$ cat src/rtl/load_store_unit.sv
// Load/store sequencer: aligns lanes, splits word-straddling accesses into two transfers, extends load data.
// Zero-wait latency is 2 cycles aligned and 3 cycles split; stall_o holds the pipeline while memory withholds ack.
module load_store_unit #(
  parameter int TIMEOUT_CYCLES = 16
) (
  input  logic        clk_i,
  input  logic        rst_n_i,
  input  logic        req_valid_i,
  input  logic        req_wr_en_i,
  input  logic [31:0] req_addr_i,
  input  logic [31:0] req_wdata_i,
  input  logic [3:0]  req_byte_en_i,
  input  logic        req_signed_i,
  output logic        stall_o,
  output logic        resp_valid_o,
  output logic [31:0] resp_rdata_o,
  output logic        err_o,
  output logic        mem_req_o,
  output logic        mem_we_o,
  output logic [31:0] mem_addr_o,
  output logic [31:0] mem_wdata_o,
  output logic [3:0]  mem_be_o,
  input  logic        mem_ack_i,
  input  logic [31:0] mem_rdata_i
);

  localparam int CW = (TIMEOUT_CYCLES < 1) ? 1 : $clog2(TIMEOUT_CYCLES + 1);
  localparam logic [CW-1:0] TMO = CW'(TIMEOUT_CYCLES);

  typedef enum logic [1:0] {
    S_IDLE,
    S_ACC0,
    S_ACC1,
    S_RESP
  } state_e;

  state_e        state_q, state_d;
  logic [1:0]    off_q, off_d;
  logic [3:0]    be_q, be_d;
  logic [7:0]    be8_q, be8_d;
  logic [63:0]   wd64_q, wd64_d;
  logic          wr_q, wr_d;
  logic          sgn_q, sgn_d;
  logic [31:0]   lo_q, lo_d;
  logic [CW-1:0] cnt_q, cnt_d;

  logic          mem_req_q, mem_req_d;
  logic          mem_we_q, mem_we_d;
  logic [31:0]   mem_addr_q, mem_addr_d;
  logic [31:0]   mem_wdata_q, mem_wdata_d;
  logic [3:0]    mem_be_q, mem_be_d;
  logic          resp_valid_q, resp_valid_d;
  logic [31:0]   resp_rdata_q, resp_rdata_d;
  logic          err_q, err_d;

  logic          legal;
  logic          timed_out;
  logic [7:0]    be8_n;
  logic [63:0]   wd64_n;

  // Shift the right-aligned word into place, keep the accessed width, then extend.
  function automatic logic [31:0] load_result(input logic [63:0] dw, input logic [1:0] off,
                                              input logic [3:0] be, input logic sgn);
    logic [31:0] r;
    r = 32'(dw >> {off, 3'b000});
    if (be == 4'b0001) begin
      r = {{24{sgn & r[7]}}, r[7:0]};
    end else if (be == 4'b0011) begin
      r = {{16{sgn & r[15]}}, r[15:0]};
    end
    return r;
  endfunction

  assign legal     = (req_byte_en_i == 4'b0001) || (req_byte_en_i == 4'b0011) ||
                     (req_byte_en_i == 4'b1111);
  assign timed_out = (TIMEOUT_CYCLES != 0) && (cnt_q == TMO);
  assign be8_n     = {4'b0000, req_byte_en_i} << req_addr_i[1:0];
  assign wd64_n    = {32'h0, req_wdata_i} << {req_addr_i[1:0], 3'b000};

  assign stall_o = (state_q == S_ACC0) || (state_q == S_ACC1) ||
                   ((state_q == S_IDLE) && req_valid_i && legal);

  always_comb begin
    state_d      = state_q;
    off_d        = off_q;
    be_d         = be_q;
    be8_d        = be8_q;
    wd64_d       = wd64_q;
    wr_d         = wr_q;
    sgn_d        = sgn_q;
    lo_d         = lo_q;
    cnt_d        = cnt_q;
    mem_req_d    = mem_req_q;
    mem_we_d     = mem_we_q;
    mem_addr_d   = mem_addr_q;
    mem_wdata_d  = mem_wdata_q;
    mem_be_d     = mem_be_q;
    resp_valid_d = 1'b0;
    resp_rdata_d = '0;
    err_d        = 1'b0;

    case (state_q)
      S_IDLE: begin
        if (req_valid_i && legal) begin
          off_d       = req_addr_i[1:0];
          be_d        = req_byte_en_i;
          be8_d       = be8_n;
          wd64_d      = wd64_n;
          wr_d        = req_wr_en_i;
          sgn_d       = req_signed_i;
          cnt_d       = '0;
          mem_req_d   = 1'b1;
          mem_we_d    = req_wr_en_i;
          mem_addr_d  = {req_addr_i[31:2], 2'b00};
          mem_be_d    = be8_n[3:0];
          mem_wdata_d = wd64_n[31:0];
          state_d     = S_ACC0;
        end
      end

      S_ACC0: begin
        if (mem_ack_i) begin
          lo_d  = mem_rdata_i;
          cnt_d = '0;
          if (|be8_q[7:4]) begin
            // Request stays up; only the address/lanes/data advance to the next word.
            mem_addr_d  = mem_addr_q + 32'd4;
            mem_be_d    = be8_q[7:4];
            mem_wdata_d = wd64_q[63:32];
            state_d     = S_ACC1;
          end else begin
            mem_req_d    = 1'b0;
            mem_we_d     = 1'b0;
            mem_addr_d   = '0;
            mem_be_d     = '0;
            mem_wdata_d  = '0;
            resp_valid_d = 1'b1;
            resp_rdata_d = wr_q ? 32'h0 : load_result({32'h0, mem_rdata_i}, off_q, be_q, sgn_q);
            state_d      = S_RESP;
          end
        end else if (timed_out) begin
          mem_req_d    = 1'b0;
          mem_we_d     = 1'b0;
          mem_addr_d   = '0;
          mem_be_d     = '0;
          mem_wdata_d  = '0;
          resp_valid_d = 1'b1;
          err_d        = 1'b1;
          state_d      = S_RESP;
        end else if (TIMEOUT_CYCLES != 0) begin
          cnt_d = cnt_q + CW'(1);
        end
      end

      S_ACC1: begin
        if (mem_ack_i || timed_out) begin
          mem_req_d    = 1'b0;
          mem_we_d     = 1'b0;
          mem_addr_d   = '0;
          mem_be_d     = '0;
          mem_wdata_d  = '0;
          resp_valid_d = 1'b1;
          state_d      = S_RESP;
          if (mem_ack_i) begin
            resp_rdata_d = wr_q ? 32'h0 : load_result({mem_rdata_i, lo_q}, off_q, be_q, sgn_q);
          end else begin
            err_d = 1'b1;
          end
        end else if (TIMEOUT_CYCLES != 0) begin
          cnt_d = cnt_q + CW'(1);
        end
      end

      S_RESP: begin
        state_d = S_IDLE;
      end

      default: begin
        state_d = S_IDLE;
      end
    endcase
  end

  always_ff @(posedge clk_i) begin
    if (!rst_n_i) begin
      state_q      <= S_IDLE;
      off_q        <= '0;
      be_q         <= '0;
      be8_q        <= '0;
      wd64_q       <= '0;
      wr_q         <= 1'b0;
      sgn_q        <= 1'b0;
      lo_q         <= '0;
      cnt_q        <= '0;
      mem_req_q    <= 1'b0;
      mem_we_q     <= 1'b0;
      mem_addr_q   <= '0;
      mem_wdata_q  <= '0;
      mem_be_q     <= '0;
      resp_valid_q <= 1'b0;
      resp_rdata_q <= '0;
      err_q        <= 1'b0;
    end else begin
      state_q      <= state_d;
      off_q        <= off_d;
      be_q         <= be_d;
      be8_q        <= be8_d;
      wd64_q       <= wd64_d;
      wr_q         <= wr_d;
      sgn_q        <= sgn_d;
      lo_q         <= lo_d;
      cnt_q        <= cnt_d;
      mem_req_q    <= mem_req_d;
      mem_we_q     <= mem_we_d;
      mem_addr_q   <= mem_addr_d;
      mem_wdata_q  <= mem_wdata_d;
      mem_be_q     <= mem_be_d;
      resp_valid_q <= resp_valid_d;
      resp_rdata_q <= resp_rdata_d;
      err_q        <= err_d;
    end
  end

  assign mem_req_o    = mem_req_q;
  assign mem_we_o     = mem_we_q;
  assign mem_addr_o   = mem_addr_q;
  assign mem_wdata_o  = mem_wdata_q;
  assign mem_be_o     = mem_be_q;
  assign resp_valid_o = resp_valid_q;
  assign resp_rdata_o = resp_rdata_q;
  assign err_o        = err_q;

endmodule

$ cat config.mk
export PLATFORM = asap7
export DESIGN_NAME = load_store_unit
export DESIGN_NICKNAME = d
export VERILOG_FILES = /design/src/rtl/load_store_unit.sv
export SDC_FILE = /design/constraint.sdc
export NUM_CORES = 1
export LEC_CHECK = 0
export ABC_AREA = 0
export BUFFER_PORTS_ARGS = -buffer_cell BUFx2_ASAP7_75t_R
export CORE_MARGIN = 1
export CORE_UTILIZATION = 62
export CORNER = TC
export CTS_CLUSTER_DIAMETER = 8
export DETAILED_ROUTE_END_ITERATION = 8
export PLACE_DENSITY = 0.93
export RECOVER_POWER = 25
export SETUP_SLACK_MARGIN = 30.0
export SLEW_MARGIN = 10
export SYNTH_ARGS = -nofsm -noshare
export SYNTH_HDL_FRONTEND = slang
export SYNTH_SLANG_ARGS = --single-unit
$ cat constraint.sdc
# times in ps, capacitances in fF
create_clock -name clk_i -period 1000 [get_ports clk_i]
set_input_delay 50 -clock clk_i [delete_from_list [all_inputs] [get_ports clk_i]]
set_output_delay 50 -clock clk_i [all_outputs]
set_load 5 [all_outputs]
* After elaboration in Yosys (flattened, before gate mapping)
Index checks and enable logic that the tools add are counted.
** Word-level totals
- Flip-flop bits (word level) :: 223
- Bits in latches :: 0
- Memory bits (writable) :: 0
- Bits in read-only memories :: 0
- Output and inout bits :: 105
- Word-level logic and storage cells :: 114
- Memories :: 0
** Cells by class
- Add/subtract/negate cells :: 2
- $mul :: 0
- Divide/modulo/power cells :: 0
- Magnitude comparators :: 0
- Eq/ne operators :: 15
- Shifts and indexed selects :: 4
- Multiplexer cells :: 55
- Bitwise operators :: 4
- Reductions and logical operators :: 17
** Operator list (number)
- $mux 32 :: 18
- $pmux 32 s3 :: 2
- $pmux 32 s2 :: 1
- $shl 32x5->64 :: 1
- $shr 64x5->32 :: 1
- $add 32x3->32 const B :: 1
- $shr 32x5->32 :: 1
- $mux 4 :: 5
- $mux 5 :: 4
- $pmux 5 s3 :: 1
- $mux 1 :: 14
- $pmux 4 s3 :: 1
- $ne 3x3->1 const B :: 3
- $eq 4x1->1 const B :: 2
- $eq 4x2->1 const B :: 2
- $mux 2 :: 4
- $pmux 2 s4 :: 1
- $reduce_and 4->1 :: 2
- $shl 4x2->8 :: 1
- $pmux 1 s3 :: 2
- $add 5x1->5 const B :: 1
- $eq 5x5->1 const B :: 1
- $logic_or 1x1->1 :: 5
- $reduce_and 5->1 :: 1
- 13 further kinds :: 22

* Longest topological paths before layout
Gate-level depths: netlist of the first run.
- Depth in word-level cells :: 8
- Gate-level depth with buffers :: 9
- Mapped depth without buffers :: 6

* Worst setup path before layout of the first run
Ideal clock, no wire load.
- Path type :: reg2reg
- Start :: reg mem_addr_q[2] (netlist: mem_addr_o[2])
- End :: reg mem_addr_q[24] (netlist: mem_addr_o[24])
- Data arrival time :: 338.5 ps
- Required time :: 993.2 ps
- Setup slack :: 654.8 ps
- Stages on the path, launching flop included :: 8
- Path buffers :: 1
- Clock period less this slack :: 345.2 ps
- Path through :: DFFHQNx1 OR5x1 OR5x1 BUFx6f OR4x1 XNOR2x1 AO221x1 OA211x2
** On the way
- Cells in the longest elaborated chain, start to end :: 4
** RTL lines
- from (decl) :: line 49 : logic [31:0] mem_addr_q, mem_addr_d;
- from (signal assigned) :: line 215 : mem_addr_q <= mem_addr_d;
- $add 32x3->32 :: line 127 : mem_addr_d = mem_addr_q + 32'd4;
- $mux 32 :: line 125 : if (|be8_q[7:4]) begin
- $mux 32 :: line 122 : if (mem_ack_i) begin
- $pmux 32 s3 :: line 102 : case (state_q)
No other way between the ends.
A chain may end at the register's enable or synchronous reset.

* Worst setup path after layout of the first run
- Start :: reg state_q[1]
- End :: reg mem_addr_q[9] (netlist: mem_addr_o[9])
** On the way
- Cells in the longest elaborated chain, start to end :: 3
- Elaborated cells between the ends (all ways) :: 9
- Classes of those cells :: 5 x eq/ne; 1 x mux; 3 x reduce/logical
** RTL lines
- from (decl) :: line 37 : state_e state_q, state_d;
- from (signal assigned) :: line 204 : state_q <= state_d;
- $eq 2x1->1, or another cell as far along :: line 102
- $ne 3x3->1 (no line), or another cell as far along
- $reduce_and 4->1 (no line)
Several ways; a longest one is shown, not always the timed one.

==> impl_metrics.tcl, run 1 <==
set metrics [dict create \
    relSlewSlack_pct 25.25 \
    largest_family_of_logic_cells_by_synthesized_area "compound AO/OA/AOI/OAI gates" \
    post_synth_and_or_nand_nor_area_fraction_pct 17.61 \
    nets 1539 \
    top_flip_flop_cell_by_instance_count_after_synthesis "DFFHQNx1_ASAP7_75t_R" \
    route.antenna.remaining_nets 0 \
    cts.reportedPaths.clkPinSlew_ps 19 \
    die_width_um 17.55 \
    cts_tree "built" \
    globalplace.congestion 0.5816 \
    critical_path_cell_count 8 \
    critical_path.startpoint "state_q[1]" \
    gr-usage-all-layers_pct 13.95 \
    worst-endpoint-required_ps 1076 \
    vdd.ir_drop.worst_mv 1.322 \
    cts_resized 0 \
    drtPass1Iterations 4 \
    insertion_delay_ps 86 \
    area_growth_pct 13.98 \
    combined_buffer_and_inverter_count_along_the_critical_path 3 \
    average_wire_length_per_cell_after_detail_routing_um 2.318 \
    timing.critical_path.slowest_cell_delay_ps 117 \
    design.portCount 211 \
    cts_max_path_buffers 2 \
    timing_worst_slew_pin_value_ps 239.2 \
    syn_area_um2 149.8 \
    route.m4.wl_um 620 \
    worstReg2RegEnd "mem_addr_o[9]" \
    synth-warning-count 1 \
    post_detailed_placement_cell_area_um2 160.9 \
    start_util_pct 62.82 \
    grt_pass1_wl_um 5643 \
    synth-adder-area-share_pct 0 \
    timing.critical_path.cells "INVx1, OR3x1, BUFx3, NOR2x1, BUFx3, AO21x1, AO22x1, OA211x2" \
    min-delay-path-class "primary input to flop" \
    synth-seq-cells 176 \
    yosysSeqAreaShare_pct 34.25 \
    worst_path_most_repeated_cell "BUFx3_ASAP7_75t_R" \
    drt_first_iter_violations 437 \
    grt_pass1_vias 11548 \
    ys_types 33 \
    filler_cell_count 1077 \
    most-common-layout-cells "253 x BUFx2_ASAP7_75t_R, 178 x INVx1_ASAP7_75t_R, 174 x DFFHQNx1_ASAP7_75t_R, 155 x AO21x1_ASAP7_75t_R, 132 x OA211x2_ASAP7_75t_R" \
    final_common_cell "BUFx2_ASAP7_75t_R" \
    fin_worst_skew_ps 6.119 \
    num_cts_buffers 17 \
    place.detailed.hpwl_um 2475 \
    critPathMaxFanout 60 \
    critical-path-top-delay-family "buffers and inverters" \
    critical_path_class "flop to flop" \
    timing.final.max_slew_violations 0 \
    crit-reg2reg-launch "state_q[1]" \
    setup-violations-final 0 \
    cpMaxStageDelayCell "NOR2x1_ASAP7_75t_R" \
    finalHoldViolations 0 \
    cellLeakagePower_nw 160.9 \
    postRouteWirelength_um 3616 \
    antenna_cells_inserted 0 \
    outcome "completed" \
    power_density_mw_per_mm2 3109 \
    m3RoutedLength_um 1700 \
    reg2reg_setup_slack_ps 493 \
    post_drt_via_cell_ratio 8.220 \
    finalCritPeriodShare_pct 50.74 \
    cell_row_count 57 \
    maximum_number_of_pins_on_one_net_before_global_route_repair 113 \
    layout_setup_ws_ps 492.6 \
    die_height_um 17.55 \
    syn_area_per_cell_um2 0.1187 \
    timing.critical_path.arrival_ps 584 \
    fp.coreArea_um2 238.5 \
    grt-ovfl-total 0 \
    clock_tree.htree_level_count 4 \
    port-buffer-count 208 \
    route.vias.total 12823 \
    max_clock_freq_ghz 1.971 \
    max-cap-violations 0 \
    critPathCaptureType "flop" \
    final_layout_size_suffix_gt1_share_pct 41.91 \
    clock_root_buffer "BUFx4_ASAP7_75t_R" \
    die_area_um2 307.8 \
    syn_inst_count 1262 \
    rsz_0062_raised_after_global_routing "false" \
    setup-tns-final_ps 0 \
    drcViolationCount 0 \
    final_core_utilization_pct 71.60 \
    critPathCapture "mem_addr_o[9]" \
    synthXorXnorAreaFrac_pct 1.119 \
    route.layer.m2.wl_um 1141 \
    place_ws_ps 514.1 \
    ys_async_sr_fraction_pct 0 \
    postLayoutCellArea_um2 170.8 \
    worstSetupStartpointType "flop" \
    fin_crit_period_ps 507.4 \
    cts.sinks 176 \
    r2r.worst_path.cells 8 \
    synth_compound_area_share_pct 36.34 \
]
metal layers:
| layer | global-route usage [%] | share of wire, % | up-vias |
|---|---|---|---|
| M5 | 4.050 | 4.2 | 2 |
| M3 | 26.82 | 47 | 1300 |
| M4 | 4.362 | 17 | 164 |
| M2 | 33.15 | 32 | 6559 |
| M6 | 0 | 0 | 0 |
| M1 | - | - | 4798 |
| M7 | 0 | 0 | - |
flip-flops by register name (all words and copies together) (netlist names), 2 cells and up:
register      count
mem_wdata_o      32
cnt_q             5
mem_be_o          4
off_q             2
mem_addr_o       30
state_q           2
resp_rdata_o     32
be_q              4
lo_q             32
wd64_q           24
be8_q             3
timing repair:
action | in CTS | in global routing
setup buffers | 0 | 0
endpoints found under the setup margin | 0 | 0
hold buffers | 37 | 9
endpoints found under the hold margin | 45 | 9
report_power, final:
group          internal, mW  switching (mW)  leakage [nW]
Combinational        0.0557          0.0638           114
Clock                0.0824          0.0972          7.65
Sequential            0.224         0.00771          38.9
worst min-delay path, delay by kind of cell:
family / cells / cell delay (ps)
simple gates: 1 / 19
compound gates: 2 / 17
buf+inv: 1 / 17
logic make-up (layout without fill, tap and decap cells):
| group | after synthesis | count (layout) |
|---|---|---|
| AND/OR/NAND/NOR | 295 | 295 |
| flip-flops | 176 | 176 |
| other | 1 | 2 |
| buffers and inverters | 289 | 472 |
| AO/OA/AOI/OAI | 491 | 491 |
| XOR/XNOR | 10 | 10 |
metrics by stage:
step,power (mW),hold WS [ps],instances
finish,0.5309,3.644,1560
global route,0.5415,0.2305,1560
CTS,0.5289,0.06396,1551
detailed placement,0.3542,52.39,1482
global placement,0.3528,51.93,1482
floorplan,0.3306,50.70,1263
cell usage after synthesis, drive strengths merged, types with 2 or more instances:
cell / number / area [um^2]
OA21: 38 / 3.878
OA211: 132 / 15.40
XNOR2: 9 / 1.516
AND3: 25 / 2.187
AO21: 156 / 13.65
AO221: 38 / 5.540
INV: 178 / 7.786
OR5: 5 / 0.5832
OR3: 15 / 1.312
AND2: 118 / 10.32
OR4: 12 / 1.225
AND4: 3 / 0.3062
BUF: 111 / 8.165
OR2: 12 / 1.050
NOR2: 18 / 1.575
AOI21: 17 / 1.983
AO22: 28 / 3.674
AO31: 2 / 0.4666
OAI21: 9 / 1.050
OAI22: 9 / 1.312
DFFHQN: 176 / 51.32
NAND2: 81 / 7.086
AND5: 5 / 0.5832
AO32: 58 / 6.765
worst min path at each step:
stage | startpoint | endpoint | slack [ps] | cells after the start
final | req_wdata_i[17] | wd64_q[41] | 4 | 4
after global routing | req_wdata_i[16] | wd64_q[40] | 0.2 | 4
after CTS | mem_rdata_i[31] | lo_q[31] | 0.06 | 2
after detailed placement | wd64_q[43] | wd64_q[43] | 52 | 1
after global placement | wd64_q[47] | wd64_q[47] | 52 | 1
after floorplan | wd64_q[40] | wd64_q[40] | 51 | 1
cell type report:
cell class | instances | area, um^2 | share of cell area (%)
multi-input combinational | 796 | 82.52 | 48.32
clock inverter | 15 | 3.106 | 1.818
sequential | 176 | 51.35 | 30.07
timing repair buffer | 262 | 19.23 | 11.26
tie | 2 | 0.08748 | 0.05122
tap | 114 | 3.324 | 1.947
clock buffer | 17 | 3.368 | 1.972
inverter | 178 | 7.786 | 4.559
Note: power is estimated with default switching activity, not from simulation.
==> inputs of run 2 (changes only) <==
--- a/config.mk
+++ b/config.mk
@@ -5,14 +5,14 @@
 export SDC_FILE = /design/constraint.sdc
 export NUM_CORES = 1
 export LEC_CHECK = 0
-export ABC_AREA = 0
+export ABC_AREA = 1
 export BUFFER_PORTS_ARGS = -buffer_cell BUFx2_ASAP7_75t_R
 export CORE_MARGIN = 1
-export CORE_UTILIZATION = 62
+export CORE_UTILIZATION = 58
 export CORNER = TC
 export CTS_CLUSTER_DIAMETER = 8
 export DETAILED_ROUTE_END_ITERATION = 8
-export PLACE_DENSITY = 0.93
+export PLACE_DENSITY = 0.87
 export RECOVER_POWER = 25
 export SETUP_SLACK_MARGIN = 30.0
 export SLEW_MARGIN = 10
==> constraint.sdc (replaced) <==
# times in ps, capacitances in fF
create_clock -name clk_i -period 485 [get_ports clk_i]
set_input_delay 24.25 -clock clk_i [delete_from_list [all_inputs] [get_ports clk_i]]
set_output_delay 24.25 -clock clk_i [all_outputs]
set_load 5 [all_outputs]
==> impl_metrics.tcl, run 2 <==
set metrics [dict create \
    synth-warning-count 1 \
    critical_path_class "flop to flop" \
    yosys-top-cells-count "228 x INVx1_ASAP7_75t_R, 176 x DFFHQNx1_ASAP7_75t_R, 160 x NOR2x1_ASAP7_75t_R, 152 x AO21x1_ASAP7_75t_R, 137 x AOI21x1_ASAP7_75t_R" \
    timing.critical_path.arrival_ps 489 \
    ys_types 36 \
    clock_root_buffer "BUFx4_ASAP7_75t_R" \
    final_layout_size_suffix_gt1_share_pct 34.39 \
    synth_top_area_share_pct 29.51 \
    average_wire_length_per_cell_after_detail_routing_um 2.071 \
    syn_area_um2 173.9 \
    cell_type_with_the_largest_total_area_after_synthesis "DFFHQNx1_ASAP7_75t_R" \
    power.switching_uw 460.2 \
    drcViolationCount 0 \
    non_filler_cells_final 1961 \
    fin_crit_period_ps 417.5 \
    setup-tns-final_ps 0 \
    syn_area_per_cell_um2 0.1130 \
    cts_tree "built" \
    port-buffer-count 208 \
    most-common-layout-cells "362 x BUFx2_ASAP7_75t_R, 226 x INVx1_ASAP7_75t_R, 174 x DFFHQNx1_ASAP7_75t_R, 160 x NOR2x1_ASAP7_75t_R, 152 x AO21x1_ASAP7_75t_R" \
    synth-adder-area-share_pct 0 \
    rsz_0062_raised_after_global_routing "false" \
    finalHoldViolations 0 \
    clock_tree.htree_level_count 4 \
    min-delay-path-class "primary input to flop" \
    layout_setup_ws_ps 67.52 \
    route.antenna.remaining_nets 0 \
    grt-ovfl-total 0 \
    largest_family_of_logic_cells_by_synthesized_area "compound AO/OA/AOI/OAI gates" \
    yosysSeqAreaShare_pct 29.51 \
    power_frac_clock_pct 29.5 \
    post_cts_hold_buffer_count 151 \
    smallest_hold_slack_ps 2.168 \
    cell_row_count 63 \
    insertion_delay_ps 88 \
    grt_pass1_vias 13498 \
    cts_max_path_buffers 2 \
    synth-seq-cells 176 \
    timing.final.max_slew_violations 0 \
    outcome "completed" \
    place.detailed.hpwl_um 2777 \
    worstSetupStartpointType "flop" \
    cts.sinks 176 \
    drtPass1Iterations 4 \
    relSlewSlack_pct 35.59 \
    synth.most_common_cell "INVx1_ASAP7_75t_R" \
    globalplace.congestion 0.5656 \
    netlist_top_cells_area "DFFHQNx1_ASAP7_75t_R 30%, AOI21x1_ASAP7_75t_R 9.2%, NOR2x1_ASAP7_75t_R 8.0%" \
    antenna_cells_inserted 0 \
    synth_compound_area_share_pct 35.73 \
    cts.reportedPaths.clkPinSlew_ps 18 \
    route.vias.total 14218 \
    vdd.ir_drop.worst_mv 3.156 \
    max-cap-violations 0 \
    final_common_cell "BUFx2_ASAP7_75t_R" \
    setup-violations-final 0 \
    nets 1930 \
    drt_first_iter_violations 313 \
    fin_worst_skew_ps 6.340 \
    critPathMaxFanout 58 \
    ys_async_sr_fraction_pct 0 \
    worst-endpoint-required_ps 556 \
    top_flip_flop_cell_by_instance_count_after_synthesis "DFFHQNx1_ASAP7_75t_R" \
    dp.cells 1777 \
    grt_pass1_wl_um 6450 \
    design.portCount 211 \
    area_growth_pct 15.95 \
    synthXorXnorAreaFrac_pct 0.4610 \
    critPathCaptureType "flop" \
    num_cts_buffers 17 \
    gr-usage-all-layers_pct 13.30 \
    start_util_pct 59.18 \
    die_area_um2 373.1 \
    p_seq_share_pct 38.0 \
    finalCritPeriodShare_pct 86.08 \
    die_width_um 19.32 \
    fp.coreArea_um2 293.9 \
    post_synth_and_or_nand_nor_area_fraction_pct 22.21 \
    place_ws_ps 77.45 \
    comb_power_share_pct 32.5 \
    post_cts_setup_bufs 0 \
    power_density_mw_per_mm2 6699 \
    syn_inst_count 1539 \
    timing_worst_slew_pin_value_ps 206.1 \
    postRouteWirelength_um 4062 \
    power_switching_share_pct 34.06 \
    internal_pwr_total_uw 890.7 \
    cts_resized 0 \
    die_height_um 19.32 \
    cellLeakagePower_nw 178.1 \
    max_clock_freq_ghz 2.395 \
    maximum_number_of_pins_on_one_net_before_global_route_repair 69 \
    post_drt_via_cell_ratio 7.250 \
]
==> run 2: cell count changes after synthesis, moves of 16 or more <==
cell,change
AO32x1_ASAP7_75t_R,-38
AND2x2_ASAP7_75t_R,-60
INVx1_ASAP7_75t_R,+50
OAI21x1_ASAP7_75t_R,+93
BUFx2_ASAP7_75t_R,-22
NOR2x1_ASAP7_75t_R,+142
AO221x1_ASAP7_75t_R,-38
AOI21x1_ASAP7_75t_R,+120
OA211x2_ASAP7_75t_R,-98
OR3x1_ASAP7_75t_R,+20
NAND2x1_ASAP7_75t_R,+34
OA21x2_ASAP7_75t_R,+46
AOI211x1_ASAP7_75t_R,+16
==> run 2: area by class of cell <==
cell class,count,area [um^2]
Multi-Input combinational cell,1002,101.6
Fill cell,1450,92.25
Sequential cell,176,51.35
Timing Repair Buffer,382,28.26
Inverter,243,10.98
Clock buffer,22,5.001
Tap cell,126,3.674
Clock inverter,8,0.7582
Tie cell,2,0.08748
==> run 2: worst max-delay path: stages, from the launching register on <==
cell and delay [ps]:
DFFHQNx1_ASAP7_75t_R 71, INVx2_ASAP7_75t_R 15, NAND2x1_ASAP7_75t_R 35, NAND2x2_ASAP7_75t_R 47
NAND2x2_ASAP7_75t_R 29, NAND2x2_ASAP7_75t_R 14, INVx3_ASAP7_75t_R 38, BUFx6f_ASAP7_75t_R 44
NOR2x1_ASAP7_75t_R 39, NOR2x1_ASAP7_75t_R 16
==> run 2: path summary, 6_finish.rpt <==
| kind | to | slack, ps | startpoint | depth (start not counted) |
|---|---|---|---|---|
| max | mem_wdata_o[4] | 68 | state_q[1] | 9 |
| min | mem_wdata_o[3] | 2 | req_wdata_i[3] | 5 |
| max reg2reg | mem_wdata_o[4] | 68 | state_q[1] | 9 |
| min reg2reg | wd64_q[40] | 52 | wd64_q[40] | 1 |
==> run 2: metrics by stage <==
stage                     total power [mW]  area, um^2  utilization (%)
after CTS                            1.348       201.5            68.54
final                                1.351       201.7            68.62
after floorplan                     0.8762       174.0                -
after detailed placement            0.9387       184.7            62.84
after global placement              0.9340       184.7            62.84
after global routing                 1.384       201.7            68.62
==> run 2: routing by layer <==
metal	vias to the layer above	wire [um]	track usage, %	part of all wire [%]
M2	7399	1320	29.08	32
M5	0	126	2.870	3.1
M3	1072	2061	28.32	51
M6	0	0	0	0
M1	5600	-	-	-
M7	-	0	0	0
M4	147	554	4.129	14
==> run 2: kinds of logic after synthesis <==
| kind of cell | count (synthesis) |
|---|---|
| compound gates | 570 |
| simple gates | 427 |
| buf+inv | 360 |
| flops | 176 |
| xor+xnor | 5 |
| other cells | 1 |
==> run 2: power by group through the flow <==
stage / clock [mW] / sequential (mW) / combinational [mW]
3_3_place_gp: 0 / 0.528 / 0.406
3_5_place_dp: 0 / 0.529 / 0.410
4_1_cts: 0.400 / 0.514 / 0.434
2_1_floorplan: 0 / 0.524 / 0.352
6_report: 0.399 / 0.514 / 0.439
5_1_grt: 0.413 / 0.515 / 0.456
==> inputs of run 3 (changes only) <==
--- a/config.mk
+++ b/config.mk
@@ -7,6 +7,7 @@
 export LEC_CHECK = 0
 export ABC_AREA = 1
 export BUFFER_PORTS_ARGS = -buffer_cell BUFx2_ASAP7_75t_R
+export CORE_ASPECT_RATIO = 0.75
 export CORE_MARGIN = 1
 export CORE_UTILIZATION = 58
 export CORNER = TC
==> impl_metrics.tcl, run 3 (synthesis results as in run 2) <==
set metrics [dict create \
    outcome "completed" \
    critical_path.startpoint "state_q[0]" \
    route.vias.total 14648 \
    worst_hold_startpoint "mem_ack_i" \
    most-common-layout-cells "364 x BUFx2_ASAP7_75t_R, 226 x INVx1_ASAP7_75t_R, 174 x DFFHQNx1_ASAP7_75t_R, 160 x NOR2x1_ASAP7_75t_R, 152 x AO21x1_ASAP7_75t_R" \
    worstSetupStartpointType "flop" \
    die_height_um 17.00 \
    drt_first_iter_violations 435 \
    multi_input_comb_area_um2 101.6 \
    globalRoutem2Util_pct 33.53 \
    cellLeakagePower_nw 178.6 \
    area_growth_pct 15.84 \
    critical-path-top-delay-family "buffers and inverters" \
    m3_capacity_usage_during_global_routing_pct 26.64 \
    critPathMaxFanout 26 \
    cts_max_path_buffers 2 \
    smallest_hold_slack_ps 3.831 \
    setup-tns-final_ps 0 \
    rsz_0062_raised_after_global_routing "false" \
    critical_path_class "flop to flop" \
    grt.m4_usage_pct 6.486 \
    layout_setup_ws_ps 71.02 \
    cts_resized 0 \
    worst-endpoint-required_ps 561 \
    finalHoldViolations 0 \
    postRouteWirelength_um 4455 \
    grt-ovfl-total 0 \
    globalplace.congestion 0.6493 \
    finalCritPeriodShare_pct 85.36 \
    cts.sinks 176 \
    drcViolationCount 0 \
    postLayoutCellArea_um2 201.5 \
    post_detailed_placement_cell_area_um2 184.4 \
    route.antenna.remaining_nets 0 \
    cell_row_count 55 \
    start_util_pct 58.78 \
    post_cts_hold_buffer_count 150 \
    routing_layer_with_the_top_usage_in_global_route "M2" \
    drtPass1Iterations 4 \
    min-delay-path-class "primary input to flop" \
    filler_cell_count 1382 \
    grt_pass1_wl_um 6820 \
    report.power.total_mw 1.368 \
    clock_root_buffer "BUFx4_ASAP7_75t_R" \
    clock_tree.htree_level_count 4 \
    crit-reg2reg-launch "state_q[0]" \
    cpMaxStageDelayCell "INVx2_ASAP7_75t_R" \
    design.portCount 211 \
    power_density_mw_per_mm2 6787 \
    non_filler_cells_final 1946 \
    area.sequential_um2 51.35 \
    insertion_delay_ps 86 \
    final_core_utilization_pct 68.10 \
    setup-violations-final 0 \
    post_cts_setup_bufs 0 \
    final_layout_size_suffix_gt1_share_pct 34.42 \
    die_area_um2 373.9 \
    antenna_cells_inserted 0 \
    num_cts_buffers 17 \
    post_drt_via_cell_ratio 7.527 \
    cts_tree "built" \
    grt_pass1_vias 13173 \
    average_wire_length_per_cell_after_detail_routing_um 2.289 \
    timing.final.max_slew_violations 0 \
    final_common_cell "BUFx2_ASAP7_75t_R" \
    die_width_um 22.00 \
    vdd.ir_drop.worst_mv 2.942 \
    timing_worst_slew_pin_value_ps 216.0 \
    relSlewSlack_pct 32.50 \
    timing.critical_path.arrival_ps 490 \
    dp.cells 1761 \
    fp.coreArea_um2 295.9 \
    max_clock_freq_ghz 2.416 \
    critPathCaptureType "flop" \
    place_ws_ps 75.56 \
    maximum_number_of_pins_on_one_net_before_global_route_repair 78 \
    combined_buffer_and_inverter_count_along_the_critical_path 3 \
    timing.critical_path.cells "INVx2, NAND2x2, BUFx3, NOR2x2, NAND2x2, INVx2, AO21x2, NOR2x1, OA21x2" \
    fin_crit_period_ps 414.0 \
    fin_worst_skew_ps 6.573 \
    gr-usage-all-layers_pct 14.27 \
    nets 1929 \
    max-cap-violations 0 \
    cts.reportedPaths.clkPinSlew_ps 17 \
    timing.critical_path.slowest_cell_delay_ps 71 \
    place.detailed.hpwl_um 3084 \
    port-buffer-count 208 \
]
-- run 3: cell count changes in the layout (fill, tap and decap cells not counted) --
cell / previous run / this run
BUFx2_ASAP7_75t_R: 362 / 364
BUFx3_ASAP7_75t_R: 18 / 16
BUFx6f_ASAP7_75t_R: 2 / 4
BUFx10_ASAP7_75t_R: 17 / 18
BUFx4f_ASAP7_75t_R: 1 / 0
INVx3_ASAP7_75t_R: 5 / 4
-- run 3: power breakdown --
group / internal (mW) / switching, mW
registers: 0.488 / 0.0263
clock network: 0.237 / 0.173
logic: 0.176 / 0.268
total: 0.901 / 0.467
-- run 3: cell type report --
| class | instances | area share [%] |
|---|---|---|
| clock buffer | 25 | 2.634 |
| clock inverter | 7 | 0.3401 |
| inverter | 243 | 5.449 |
| multi-input combinational | 1002 | 50.41 |
| sequential | 176 | 25.48 |
| tap | 110 | 1.592 |
| tie | 2 | 0.04342 |
| timing repair buffer | 381 | 14.04 |
-- run 3: routing by layer --
metal	share of wire [%]	routed length, um
M3	45	1993
M6	0	0
M7	0	0
M4	18	780
M2	34	1521
M5	3.6	159
-- run 3: path summary, 6_finish.rpt --
path	end	slack (ps)	cells past startpoint
worst max-delay path	state_q[0]	71	9
worst min-delay path	err_o	4	4
worst max register to register	state_q[0]	71	9
worst min register to register	wd64_q[44]	52	1
-- run 3: worst register-to-register path, stage by stage (launching register included) --
cell	delay, ps
DFFHQNx1_ASAP7_75t_R	67
INVx2_ASAP7_75t_R	18
NAND2x2_ASAP7_75t_R	17
BUFx3_ASAP7_75t_R	51
NOR2x2_ASAP7_75t_R	25
NAND2x2_ASAP7_75t_R	57
INVx2_ASAP7_75t_R	73
AO21x2_ASAP7_75t_R	57
NOR2x1_ASAP7_75t_R	15
OA21x2_ASAP7_75t_R	23
